**src/rtl/guarded_mod_counter_pkg.sv**
```systemverilog
// Shared helpers for residue-guarded datapath blocks.
// res_f() returns x mod (2^g-1) by summing g-bit digits.
package guarded_mod_counter_pkg;

  localparam int unsigned RES_MAX_W = 64;

  typedef enum logic [1:0] {
    OP_HOLD,
    OP_LOAD,
    OP_UP,
    OP_DOWN
  } cnt_op_e;

  function automatic int unsigned mod_m(
    input int unsigned g
  );
    return (32'd1 << g) - 32'd1;
  endfunction

  // Bit i lands in digit position i mod g, so the sum is the digit sum.
  function automatic int unsigned res_f(
    input logic [RES_MAX_W-1:0] x,
    input int unsigned          g
  );
    int unsigned sum;
    sum = 0;
    for (int unsigned i = 0; i < RES_MAX_W; i++) begin
      if (x[i]) begin
        sum = sum + (32'd1 << (i % g));
      end
    end
    return sum % mod_m(g);
  endfunction

endpackage

```
**src/rtl/guarded_mod_counter_residue_calc.sv**
```systemverilog
// Combinational residue of a WIDTH-bit value modulo 2^GUARD_BITS-1.
// WIDTH must not exceed RES_MAX_W.
module residue_calc
  import guarded_mod_counter_pkg::*;
#(
  parameter int unsigned WIDTH      = 8,
  parameter int unsigned GUARD_BITS = 3
) (
  input  logic [WIDTH-1:0]      x,
  output logic [GUARD_BITS-1:0] r
);

  logic [RES_MAX_W-1:0] x_ext;

  always_comb begin
    x_ext = '0;
    x_ext[WIDTH-1:0] = x;
  end

  assign r = GUARD_BITS'(res_f(x_ext, GUARD_BITS));

endmodule

```
**src/rtl/guarded_mod_counter.sv**
```systemverilog
// Up/down modulo counter with a predicted residue guard,
// a sticky mismatch flag and a saturating error counter.
module guarded_mod_counter
  import guarded_mod_counter_pkg::*;
#(
  parameter int unsigned WIDTH      = 8,
  parameter int unsigned GUARD_BITS = 3,
  parameter int unsigned ERR_CNT_W  = 8
) (
  input  logic                  clk,
  input  logic                  rst,
  input  logic                  en,
  input  logic                  up,
  input  logic                  load,
  input  logic [WIDTH-1:0]      load_val,
  input  logic [WIDTH-1:0]      limit,
  input  logic                  err_clr,
  input  logic                  fault_inj,
  output logic [WIDTH-1:0]      count,
  output logic                  wrap,
  output logic [GUARD_BITS-1:0] residue,
  output logic                  err,
  output logic [ERR_CNT_W-1:0]  err_cnt
);

  localparam logic [GUARD_BITS-1:0] RES_TOP =
    GUARD_BITS'(mod_m(GUARD_BITS) - 32'd1);

  logic [WIDTH-1:0]      count_q, count_d;
  logic [GUARD_BITS-1:0] res_q, res_d;
  logic                  wrap_q, wrap_d;
  logic                  err_q, err_d;
  logic [ERR_CNT_W-1:0]  cnt_q, cnt_d;

  logic [GUARD_BITS-1:0] res_count;
  logic [GUARD_BITS-1:0] res_load;
  logic [GUARD_BITS-1:0] res_limit;
  logic                  mismatch;
  cnt_op_e               op;

  residue_calc #(
    .WIDTH(WIDTH), .GUARD_BITS(GUARD_BITS)
  ) u_res_count (
    .x(count_q), .r(res_count)
  );

  residue_calc #(
    .WIDTH(WIDTH), .GUARD_BITS(GUARD_BITS)
  ) u_res_load (
    .x(load_val), .r(res_load)
  );

  residue_calc #(
    .WIDTH(WIDTH), .GUARD_BITS(GUARD_BITS)
  ) u_res_limit (
    .x(limit), .r(res_limit)
  );

  assign mismatch = (res_count != res_q);

  always_comb begin
    op = OP_HOLD;
    if (load) begin
      op = OP_LOAD;
    end else if (en) begin
      op = up ? OP_UP : OP_DOWN;
    end
  end

  always_comb begin
    count_d = count_q;
    res_d   = res_q;
    wrap_d  = 1'b0;
    unique case (op)
      OP_LOAD: begin
        count_d = load_val;
        res_d   = res_load;
      end
      OP_UP: begin
        if (count_q >= limit) begin
          count_d = '0;
          res_d   = '0;
          wrap_d  = 1'b1;
        end else begin
          count_d = count_q + 1'b1;
          res_d   = (res_q == RES_TOP) ? '0 : res_q + 1'b1;
        end
      end
      OP_DOWN: begin
        if (count_q == '0) begin
          count_d = limit;
          res_d   = res_limit;
          wrap_d  = 1'b1;
        end else begin
          count_d = count_q - 1'b1;
          res_d   = (res_q == '0) ? RES_TOP : res_q - 1'b1;
        end
      end
      default: begin
      end
    endcase
    // Corrupt only the count so the guard sees a mismatch.
    if (fault_inj) begin
      count_d[0] = ~count_d[0];
    end
  end

  always_comb begin
    err_d = err_q;
    cnt_d = cnt_q;
    if (mismatch) begin
      err_d = 1'b1;
      if (err_clr) begin
        cnt_d = ERR_CNT_W'(1);
      end else if (cnt_q != '1) begin
        cnt_d = cnt_q + 1'b1;
      end
    end else if (err_clr) begin
      err_d = 1'b0;
      cnt_d = '0;
    end
  end

  always_ff @(posedge clk) begin
    if (rst) begin
      count_q <= '0;
      res_q   <= '0;
      wrap_q  <= 1'b0;
      err_q   <= 1'b0;
      cnt_q   <= '0;
    end else begin
      count_q <= count_d;
      res_q   <= res_d;
      wrap_q  <= wrap_d;
      err_q   <= err_d;
      cnt_q   <= cnt_d;
    end
  end

  assign count   = count_q;
  assign wrap    = wrap_q;
  assign residue = res_q;
  assign err     = err_q;
  assign err_cnt = cnt_q;

endmodule

```
**config.mk**
```make
export PLATFORM = ihp-sg13g2
export DESIGN_NAME = guarded_mod_counter
export DESIGN_NICKNAME = d
export VERILOG_FILES = /design/src/rtl/guarded_mod_counter_pkg.sv /design/src/rtl/guarded_mod_counter_residue_calc.sv /design/src/rtl/guarded_mod_counter.sv
export SDC_FILE = /design/constraint.sdc
export NUM_CORES = 1
export LEC_CHECK = 0
export BUFFER_PORTS_ARGS = -buffer_cell sg13g2_buf_2
export CORE_MARGIN = 22
export CORE_UTILIZATION = 50
export DETAILED_ROUTE_END_ITERATION = 7
export GPL_ROUTABILITY_DRIVEN = 0
export HOLD_SLACK_MARGIN = 0.15
export PLACE_DENSITY = 0.7
export SETUP_SLACK_MARGIN = 0.15
export SLEW_MARGIN = 20
export SYNTH_ARGS = -nofsm -noshare
export SYNTH_HDL_FRONTEND = slang
export SYNTH_SLANG_ARGS = --single-unit
export TNS_END_PERCENT = 10
```
**constraint.sdc**
```tcl
create_clock -name clk -period 2.85 [get_ports clk]
set_clock_uncertainty 0.05 [all_clocks]
set_input_delay 0.1425 -clock clk [delete_from_list [all_inputs] [get_ports clk]]
set_output_delay 0.1425 -clock clk [all_outputs]
set_load 0.02 [all_outputs]
```
==> impl_results.md, run 1 <==
* Max Cap Viol at 0
* Final period utilization at 85.6%
* Layout area overhead at 7.51%
* R2r worst-path depth at 13
* Post-route ant nets at 0
* Gr usage total at under 10%
* I/O Pins at 44
* Final Hold Vio Count at 0
* Remaining DRCs at 0
* Post-CTS setup buffer count at 0
* Actual slew at the worst max-slew pin at 0.496 ns
* CTS H-tree lvls at 2
* Xor and xnor fraction of the mapped netlist area at 9.14%
* CTS max path bufs at 2
* Sequential cell area at 0.00103 mm2
* Worst EP required at 2.85 ns
* Arrival time worst endpoint at 2.44 ns
* Commonest cells after routing, fill and taps aside: 54 x nand2_1, 53 x o21ai_1, 47 x a21oi_1
* Top sig layer: Metal4
* Crit path capture type: flip-flop
* Simple-Gate Fraction of Synth Area at 31.8%
* Largest net degree at the start of global routing at 9
* DR WL Metal4 at 643 um
* Slowest-stage cell, CP: xnor2_1
* Min Hold Slack at 0.181 ns
* Wl on Metal2 at 5680 um
* DIE AREA at approximately 0.021 mm2
* CTS tree: done
* YS warnings at 1
* Slew Limit Fails at 0
* Status: complete, no violations
* FILL cells at 622
* Fin nets at 533
* Largest family of logic cells by synthesized area: simple AND/OR/NAND/NOR gates
* Min-Delay Path Depth at 3
* Vias in the first global route at 3,114
* WL/cell at 21.8 um
* ANT cells at 0
* Effective utilization at floorplan at about 52%
* Crit Path Class: flip-flop to flip-flop
* WL final at about 11,000 um
* Final setup TNS at 0 ns
* Drt first pass iters at 4
* Sequential area share after synthesis at 19.6%
* Skew-Pair Late Insertion Delay at 0.19 ns
* Worst-path maximum fanout at 8
* Clk slew on worst S/H paths at approximately 0.050 ns
* Ratio of cells with drive above 1 in the final layout at 11.4%
* Die height at 146 um
* FF-to-FF setup slack at 0.41 ns
* Synthesized area at roughly 0.0052 mm2
* Setup-failing EPs final at 0
* Clock sink count at 21
* Post-synthesis mux area share at around 1.4%
* Worst vdd ir at 3530 uV
* Initial antenna violation count at 0
* Vias at 3,207
* Synth unique cells at 36
* Row cnt at 26
* Root cell of the clock tree: buf_4
* Max_slew headroom at 80.2%
* DP Wirelength at slightly above 9000 um
* Crit start category: flip-flop
* #FFs+latches synth at 21
* Multi-input gate area at 0.00361 mm2
* HP Class: input port to flip-flop
* Tmin final at 2.44 ns
* Syn Inst Count at 453
* Number of port buffers at 43
* P per Cell Area at ~190 mW/mm2
* Crit path cell chain: buf_1, xnor2_1, xnor2_1, xnor2_1, buf_1, a21oi_1, a221oi_1, nor2b_1, a22oi_1, a21o_1, buf_1, and2_2, a221oi_1
* Starting DRT DRC Count at 179
* Metal3 wire len at 4810 um
* First-pass GRT wire length at 18,100 um
* Placeable Area at 0.0100 mm2
* Syn Area/Cell at 11.6 um2
* Total CTS buffers at 5
* Highest clock rate at 410 MHz
* Most common cell after layout, fill and taps aside: nand2_1
* Max-fanout violation count at 0
* Die width at 146 um
* Avg Vias per Cell at 6.28
* Tapcells inserted at 0
* Compound-Gate Fraction of Synth Area at 26.6%
* Max stage delay on crit path at around 0.28 ns
* GRT overflow at 0
* RSZ-0062 raised after global routing: no
* Static Leak at 291 nW
* Final Power at ~1.1 mW
## Yosys cell counts (all sizes together)
cell    count  share of area (%)
a21oi      47                8.1
o21ai      53                9.2
nor2       32                4.4
a22oi      10                2.1
nand2      55                7.7
nor2b       9                1.6
buf        34                7.8
nand3      19                3.3
or2        10                1.8
or4         1               0.28
tiehi       1               0.14
nand2b     12                2.1
nand3b      2               0.48
xor2        7                1.9
a21o        8                1.9
dfrbpq     21                 20
and2       13                2.3
xnor2      26                7.2
and4        2               0.62
nand4       5                1.0
nor4        4               0.83
inv        32                3.5
and3        6                1.5
mux2        4                1.4
nor3       16                2.8
a221oi     19                5.3
or3         5                1.2
## metal layers
metal   track usage, %  up-vias
Metal5               0        -
Metal4               0        0
Metal3            10.8       99
Metal2            18.4     1426
Metal1               -     1682
## cells by family (layout without fill, tap and decap cells)
kind of cell	after synthesis	count (layout)
mux	4	4
xor+xnor	33	33
buf+inv	66	104
compound gates	137	137
other cells	1	21
simple gates	191	191
flops	21	21
## state kept, by name, indices dropped and copies added, names as in the netlist
register	count
wrap	1
count	8
residue	3
err	1
err_cnt	8
## repair_timing
action	CTS	global route
endpoints found under the hold margin	8	0
hold buffers	3	0
gates resized for setup	0	0
## report_power, final
group / internal [mW] / switching (mW) / total (mW)
Sequential: 0.436 / 0.0223 / 0.458
Combinational: 0.191 / 0.288 / 0.479
Clock: 0.0678 / 0.0694 / 0.137
## worst max-delay path, delay by kind of cell, from the launching register on
kind            cells  cell delay, ns
buf+inv             3            0.48
simple gates        2            0.28
xor+xnor            3            0.56
compound gates      5            0.74
flops               1            0.19
## layout make-up
| type | instances | area share (%) |
|---|---|---|
| timing repair buffer | 64 | 10.1 |
| inverter | 32 | 3.22 |
| clock inverter | 3 | 0.290 |
| clock buffer | 5 | 1.29 |
| tie | 21 | 2.71 |
| sequential | 21 | 18.3 |
| multi-input combinational | 365 | 64.1 |
## path summary, 6_finish.rpt
| path | start | endpoint |
|---|---|---|
| worst max-delay path | count[4] | err_cnt[3] |
| worst min-delay path | up | wrap |
| worst max register to register | count[4] | err_cnt[3] |
| worst min register to register | err_cnt[3] | err_cnt[3] |
## through the flow
step | instance area [um2] | cells | setup WS (ns) | utilization, %
after floorplan | 5390 | 473 | 0.800 | -
after global placement | 5500 | 500 | 0.634 | 54.7
after detailed placement | 5500 | 500 | 0.467 | 54.7
after CTS | 5630 | 511 | 0.441 | 56.1
after global routing | 5630 | 511 | 0.215 | 56.1
final | 5630 | 511 | 0.410 | 56.1
(Power assumes the default switching activity.)
==> run 2: changes to the inputs <==
--- a/config.mk
+++ b/config.mk
@@ -7,14 +7,15 @@
 export LEC_CHECK = 0
 export BUFFER_PORTS_ARGS = -buffer_cell sg13g2_buf_2
 export CORE_MARGIN = 22
-export CORE_UTILIZATION = 50
+export CORE_UTILIZATION = 60
 export DETAILED_ROUTE_END_ITERATION = 7
 export GPL_ROUTABILITY_DRIVEN = 0
 export HOLD_SLACK_MARGIN = 0.15
-export PLACE_DENSITY = 0.7
+export PLACE_DENSITY = 0.82
 export SETUP_SLACK_MARGIN = 0.15
 export SLEW_MARGIN = 20
 export SYNTH_ARGS = -nofsm -noshare
 export SYNTH_HDL_FRONTEND = slang
+export SYNTH_HIERARCHICAL = 1
 export SYNTH_SLANG_ARGS = --single-unit
 export TNS_END_PERCENT = 10
==> constraint.sdc (replaced) <==
create_clock -name clk -period 2.85 [get_ports clk]
set_clock_uncertainty 0.05 [all_clocks]
set_input_delay 0.4275 -clock clk [delete_from_list [all_inputs] [get_ports clk]]
set_output_delay 0.4275 -clock clk [all_outputs]
set_load 0.02 [all_outputs]
==> impl_results.md, run 2 <==
* Max Cap Viol at 0 (unchanged)
* Dominant cell type by area after synthesis: dfrbpq_1
* Syn Area/Cell at 12.4 um2 (+7.2%)
* Largest family of logic cells by synthesized area: simple AND/OR/NAND/NOR gates
* CTS max path bufs at 2 (unchanged)
* Die height at 135 um (-8.0%)
* Final Cell Area at 0.00544 mm2 (-3.4%)
* Xor and xnor fraction of the mapped netlist area at 9.71% (+0.56 points)
* Root cell of the clock tree: buf_4
* Final Power at 0.975 mW (-9.2%)
* CTS Hold Bufs at 0 (-3)
* Combinational power share at 39.8% (-4.8 points)
* ANT cells at 0 (unchanged)
* Final Hold Vio Count at 0 (unchanged)
* Compound-Gate Fraction of Synth Area at 27.1% (+0.47 points)
* Max_slew headroom at 85.4% (+5.2 points)
* Placed Area at 0.00535 mm2 (-2.6%)
* Vias at 3,041 (-5.2%)
* Sequential area share after synthesis at 20.8% (+1.2 points)
* Max-fanout violation count at 0 (unchanged)
* Slew Limit Fails at 0 (unchanged)
* Synth unique cells at 35 (-2.8%)
* Largest net degree at the start of global routing at 9 (unchanged)
* Synth cell count leaders: 39 x o21ai_1, 36 x nor2_1, 34 x a221oi_1, 28 x a21oi_1, 27 x inv_1
* Worst EP required at 2.85 ns (about the same)
* R2r worst-path depth at 12 (-1)
* P per Cell Area at 179 mW/mm2 (-6.0%)
* Starting DRT DRC Count at 174 (-2.8%)
* GR Layer Usage Metal3 at 11.6% (+0.81 points)
* Post-Place Cells at 463 (-7.4%)
* Metal2 usage at 21.2% (+2.7 points)
* CTS H-tree lvls at 2 (unchanged)
* Tmin final at 2.50 ns (+0.0618 ns)
* Post-CTS setup buffer count at 0 (unchanged)
* Post-place setup slack at 0.393 ns (-0.0737 ns)
* Reg power frac at 46.3% (+3.7 points)
* I/O Pins at 44 (unchanged)
* CTS tree: done
* Initial antenna violation count at 0 (unchanged)
* Remaining DRCs at 0 (unchanged)
* Most common cell after layout, fill and taps aside: buf_2
* Switching Share at 32.4% (-3.0 points)
* Metal4 usage at 0% (unchanged)
* Number of port buffers at 43 (unchanged)
* Placeable Area at 0.00785 mm2 (-22%)
* Gr usage total at 7.89% (+0.82 points)
* Row cnt at 23 (-12%)
* HP Class: flip-flop to flip-flop
* Static Leak at 169 nW (-42%)
* Die width at 135 um (-8.0%)
* Worst Slack Setup Final at 0.349 ns (-0.0618 ns)
* Most used DFF post-synth: dfrbpq_1
* Worst vdd ir at 1560 uV (-56%)
* Most Crowded Layer GR: Metal2
* Actual slew at the worst max-slew pin at 0.366 ns (-0.129 ns)
* Post-route ant nets at 0 (unchanged)
* Slowest-stage cell, CP: a221oi_1
* Fin nets at 493 (-7.5%)
* Crit path cell chain: xor2_1, nand3_1, a221oi_1, nand2b_1, and2_1, a221oi_1, xor2_1, nor3_1, o21ai_1, and2_1, nand3_1, a221oi_1
* Min Hold Slack at 0.253 ns (+0.0725 ns)
* Clk pwr share at 13.9% (+1.1 points)
* Ratio of cells with drive above 1 in the final layout at 12.1% (+0.75 points)
* Crit start category: flip-flop
* #FFs+latches synth at 21 (unchanged)
* Ranking of synthesized cells by area: dfrbpq_1 21%, a221oi_1 10%, o21ai_1 7.2%
* Commonest cells after routing, fill and taps aside: 43 x buf_2, 39 x o21ai_1, 36 x nor2_1
* Crit Path Class: flip-flop to flip-flop
* Avg Vias per Cell at 6.46 (+2.9%)
* Crit path buf inv count at 0 (-3)
* DP Wirelength at 8520 um (-8.7%)
* Synth top area share at 20.8% (+1.2 points)
* Post-synthesis mux area share at 2.68% (+1.3 points)
* Crit path top cell by count: a221oi_1
* Final period utilization at 87.8% (+2.2 points)
* Layout area overhead at 10.3%
* Max stage delay on crit path at 0.36 ns (+0.08 ns)
* RSZ-0062 raised after global routing: no
* DIE AREA at 0.0181 mm2 (-15%)
* Crit path capture type: flip-flop
* WL/cell at 22.2 um (+2.0%)
* Min-Delay Path Depth at 2 (-1)
* Effective utilization at floorplan at 62.9% (+11 points)
* Final Non-Filler Cells at 471 (-7.8%)
* Clk slew on worst S/H paths at 0.04 ns (about the same)
* First-pass GRT wire length at 16,700 um (-7.8%)
* Skew-Pair Late Insertion Delay at 0.19 ns (about the same)
* Status: complete, no violations
* CP delay by family, top: compound AO/OA/AOI/OAI gates
* Syn Inst Count at 398 (-12%)
* Arrival time worst endpoint at 2.50 ns (+0.06 ns)
* Net Sw Power at 0.316 mW (-17%)
* Tapcells inserted at 0 (unchanged)
* Drt first pass iters at 4 (unchanged)
* Highest clock rate at 400 MHz (-2.5%)
* Final setup TNS at 0 ns (unchanged)
* Critical path depth at 12 (-1)
* Post-CTS Resized at 0 (unchanged)
* Setup-failing EPs final at 0 (unchanged)
* Final core utilization at 69.4% (+13 points)
* Total CTS buffers at 5 (unchanged)
* Top-count cell post-synth: o21ai_1
* GRT overflow at 0 (unchanged)
* YS warnings at 6 (+5)
* Synthesized area at 0.00494 mm2 (-5.8%)
* Simple-Gate Fraction of Synth Area at 31.4% (-0.43 points)
* Vias in the first global route at 2,874 (-7.7%)
* Internal power at 0.660 mW (-5.0%)
* WL final at 10,500 um (-6.0%)
* Clock sink count at 21 (unchanged)
* Worst-path maximum fanout at 6 (-2)
[run 2: tightest hold or removal path: stages, from the launching register on]
cell      delay [ns]
dfrbpq_1        0.18
nand2_1         0.03
a21oi_1         0.05
[run 2: layer usage]
metal   wire length [um]  vias to the layer above
Metal1                 -                     1568
Metal2              5650                     1364
Metal3              4310                      109
Metal4               513                        0
Metal5                 0                        -
[run 2: final cells by class]
cell class / count / area [um2]
Clock inverter: 3 / 16.3
Clock buffer: 5 / 72.6
Multi-Input combinational cell: 332 / 3500
Timing Repair Buffer: 62 / 528
Sequential cell: 21 / 1030
Fill cell: 432 / 2400
Inverter: 27 / 147
Tie cell: 21 / 152
[run 2: power by group through the flow]
stage | logic, mW | clock network (mW) | registers [mW]
final | 0.388 | 0.136 | 0.451
after detailed placement | 0.384 | 0 | 0.456
after global placement | 0.375 | 0 | 0.455
after global routing | 0.427 | 0.152 | 0.454
after CTS | 0.386 | 0.140 | 0.451
after floorplan | 0.285 | 0 | 0.468
[run 2: worst paths after layout]
path | start | to | slack (ns)
max | count[4] | err_cnt[5] | 0.35
min | err | err | 0.25
max reg2reg | count[4] | err_cnt[5] | 0.35
min reg2reg | err | err | 0.25
[run 2: kinds of logic after synthesis]
| logic type | after synthesis |
|---|---|
| mux | 7 |
| other cells | 1 |
| flops | 21 |
| simple gates | 172 |
| compound gates | 120 |
| buf+inv | 44 |
| xor+xnor | 33 |
==> run 3: changes to the inputs <==
--- a/config.mk
+++ b/config.mk
@@ -5,9 +5,11 @@
 export SDC_FILE = /design/constraint.sdc
 export NUM_CORES = 1
 export LEC_CHECK = 0
-export BUFFER_PORTS_ARGS = -buffer_cell sg13g2_buf_2
+export ABC_CLOCK_PERIOD_IN_PS = 2850
+export BUFFER_PORTS_ARGS = -buffer_cell sg13g2_buf_1
 export CORE_MARGIN = 22
 export CORE_UTILIZATION = 60
+export CTS_CLUSTER_DIAMETER = 120
 export DETAILED_ROUTE_END_ITERATION = 7
 export GPL_ROUTABILITY_DRIVEN = 0
 export HOLD_SLACK_MARGIN = 0.15
==> impl_results.md, run 3 (synthesized netlist as in run 2, its figures left out) <==
* R2R Path End: err_cnt[5]
* Commonest cells after routing, fill and taps aside: 62 x buf_1, 39 x o21ai_1, 36 x nor2_1
* Tapcells inserted at 0 (unchanged)
* DP Wirelength at 8720 um (+2.4%)
* Vias in the first global route at 2,903 (+1.0%)
* Post-route ant nets at 0 (unchanged)
* HP Class: flip-flop to flip-flop
* Min-Delay Path Depth at 2 (unchanged)
* Final Power at 0.968 mW (-0.71%)
* Max Cap Viol at 0 (unchanged)
* First-pass GRT wire length at 17,700 um (+5.8%)
* Skew-Pair Late Insertion Delay at 0.19 ns (about the same)
* Worst vdd ir at 2120 uV (+36%)
* Max-fanout violation count at 0 (unchanged)
* Worst-path maximum fanout at 6 (unchanged)
* Post-Place Cells at 463 (unchanged)
* Final Cell Area at 0.00536 mm2 (-1.4%)
* Clk slew on worst S/H paths at 0.04 ns (about the same)
* CTS Hold Bufs at 0 (unchanged)
* Tmin final at 2.42 ns (-0.0765 ns)
* RSZ-0062 raised after global routing: no
* ANT cells at 0 (unchanged)
* Root cell of the clock tree: buf_4
* Critical path startpoint: count[4]
* R2r worst-path depth at 12 (unchanged)
* Setup-failing EPs final at 0 (unchanged)
* Die height at 135 um (unchanged)
* Reg2Reg Launch Point: count[4]
* Ratio of cells with drive above 1 in the final layout at 2.97% (-9.1 points)
* CTS max path bufs at 2 (unchanged)
* Placed Area at 0.00527 mm2 (-1.5%)
* Layout area overhead at 8.68%
* Clock sink count at 21 (unchanged)
* Crit path capture type: flip-flop
* Final Non-Filler Cells at 471 (unchanged)
* Gr usage total at 8.33% (+0.43 points)
* Final period utilization at 85.1% (-2.7 points)
* Post-CTS Resized at 0 (unchanged)
* Max_slew headroom at 85.0% (-0.39 points)
* WL final at 10,500 um (+0.21%)
* Vias at 3,000 (-1.3%)
* Reg power frac at 46.6% (+0.3 points)
* Arrival time worst endpoint at 2.43 ns (-0.07 ns)
* P per Cell Area at 181 mW/mm2 (+0.74%)
* Most common cell after layout, fill and taps aside: buf_1
* Combinational power share at 39.5% (-0.3 points)
* End point of the critical path: err_cnt[5]
* Placeable Area at 0.00785 mm2 (unchanged)
* Worst EP required at 2.85 ns (about the same)
* I/O Pins at 44 (unchanged)
* CTS H-tree lvls at 2 (unchanged)
* Actual slew at the worst max-slew pin at 0.376 ns (+0.00968 ns)
* Row cnt at 23 (unchanged)
* CTS tree: done
* Largest net degree at the start of global routing at 9 (unchanged)
* Highest clock rate at 412 MHz (+3.2%)
* Number of port buffers at 43 (unchanged)
* Die width at 135 um (unchanged)
* GRT overflow at 0 (unchanged)
* Total CTS buffers at 5 (unchanged)
* Net Sw Power at 0.317 mW (+0.37%)
* WL/cell at 22.3 um (+0.21%)
* DIE AREA at 0.0181 mm2 (unchanged)
* Slew Limit Fails at 0 (unchanged)
* Final setup TNS at 0 ns (unchanged)
* Avg Vias per Cell at 6.37 (-1.3%)
* Final Hold Vio Count at 0 (unchanged)
* Switching Share at 32.7% (+0.35 points)
* Effective utilization at floorplan at 62.9% (unchanged)
* Crit start category: flip-flop
* Starting DRT DRC Count at 223 (+28%)
* Crit Path Class: flip-flop to flip-flop
* Status: complete, no violations
* Drt first pass iters at 4 (unchanged)
* FF-to-FF setup slack at 0.43 ns (+0.08 ns)
* Static Leak at 170 nW (+0.37%)
* Fin nets at 493 (unchanged)
* Post-CTS setup buffer count at 0 (unchanged)
* Remaining DRCs at 0 (unchanged)
* Initial antenna violation count at 0 (unchanged)
* Internal power at 0.652 mW (-1.2%)
* Clk pwr share at 13.9% (about the same)
## run 3: changes by cell type in the layout (fill, tap and decap cells not counted)
cell / before / now
buf_2: 43 / 0
buf_1: 19 / 62
## run 3: power by group through the flow
stage / Clock (mW) / Sequential [mW] / Combinational, mW
5_1_grt: 0.149 / 0.454 / 0.425
2_1_floorplan: 0 / 0.468 / 0.285
4_1_cts: 0.138 / 0.451 / 0.379
6_report: 0.135 / 0.451 / 0.383
3_5_place_dp: 0 / 0.456 / 0.377
3_3_place_gp: 0 / 0.455 / 0.368
## run 3: layout make-up
class,count,area (um2)
Tie cell,21,152
Multi-Input combinational cell,332,3500
Inverter,27,147
Clock buffer,5,72.6
Fill cell,438,2480
Clock inverter,3,16.3
Sequential cell,21,1030
Timing Repair Buffer,62,450
## run 3: critical path: stages (launching register included)
cell and delay (ns):
dfrbpq_1 0.25, xor2_1 0.21, nand3_1 0.21, a221oi_1 0.33
nand2b_1 0.14, and2_1 0.10, a221oi_1 0.15, xor2_1 0.14
nor3_1 0.10, o21ai_1 0.23, and2_1 0.17, nand3_1 0.09
a221oi_1 0.13
## run 3: layer usage
layer,wire length [um],part of all wire (%),vias to the layer above,GRT usage [%]
Metal1,-,-,1578,-
Metal2,5620,54,1315,23.0
Metal3,4280,41,107,11.8
Metal4,588,5.6,0,0
Metal5,0,0,-,0
## run 3: through the flow
stage	utilization, %	worst slack, ns	hold WS, ns
3_3_place_gp	67.2	0.513	0.254
4_1_cts	68.4	0.467	0.268
6_report	68.4	0.425	0.264
2_1_floorplan	-	0.629	0.286
3_5_place_dp	67.2	0.405	0.255
5_1_grt	68.4	0.243	0.276
## run 3: how the worst min path moves through the flow
| stage | startpoint | to | slack [ns] |
|---|---|---|---|
| after floorplan | err | err | 0.29 |
| after global placement | err | err | 0.25 |
| after detailed placement | err | err | 0.25 |
| after CTS | err | err | 0.27 |
| after global routing | err | err | 0.28 |
| final | err | err | 0.26 |
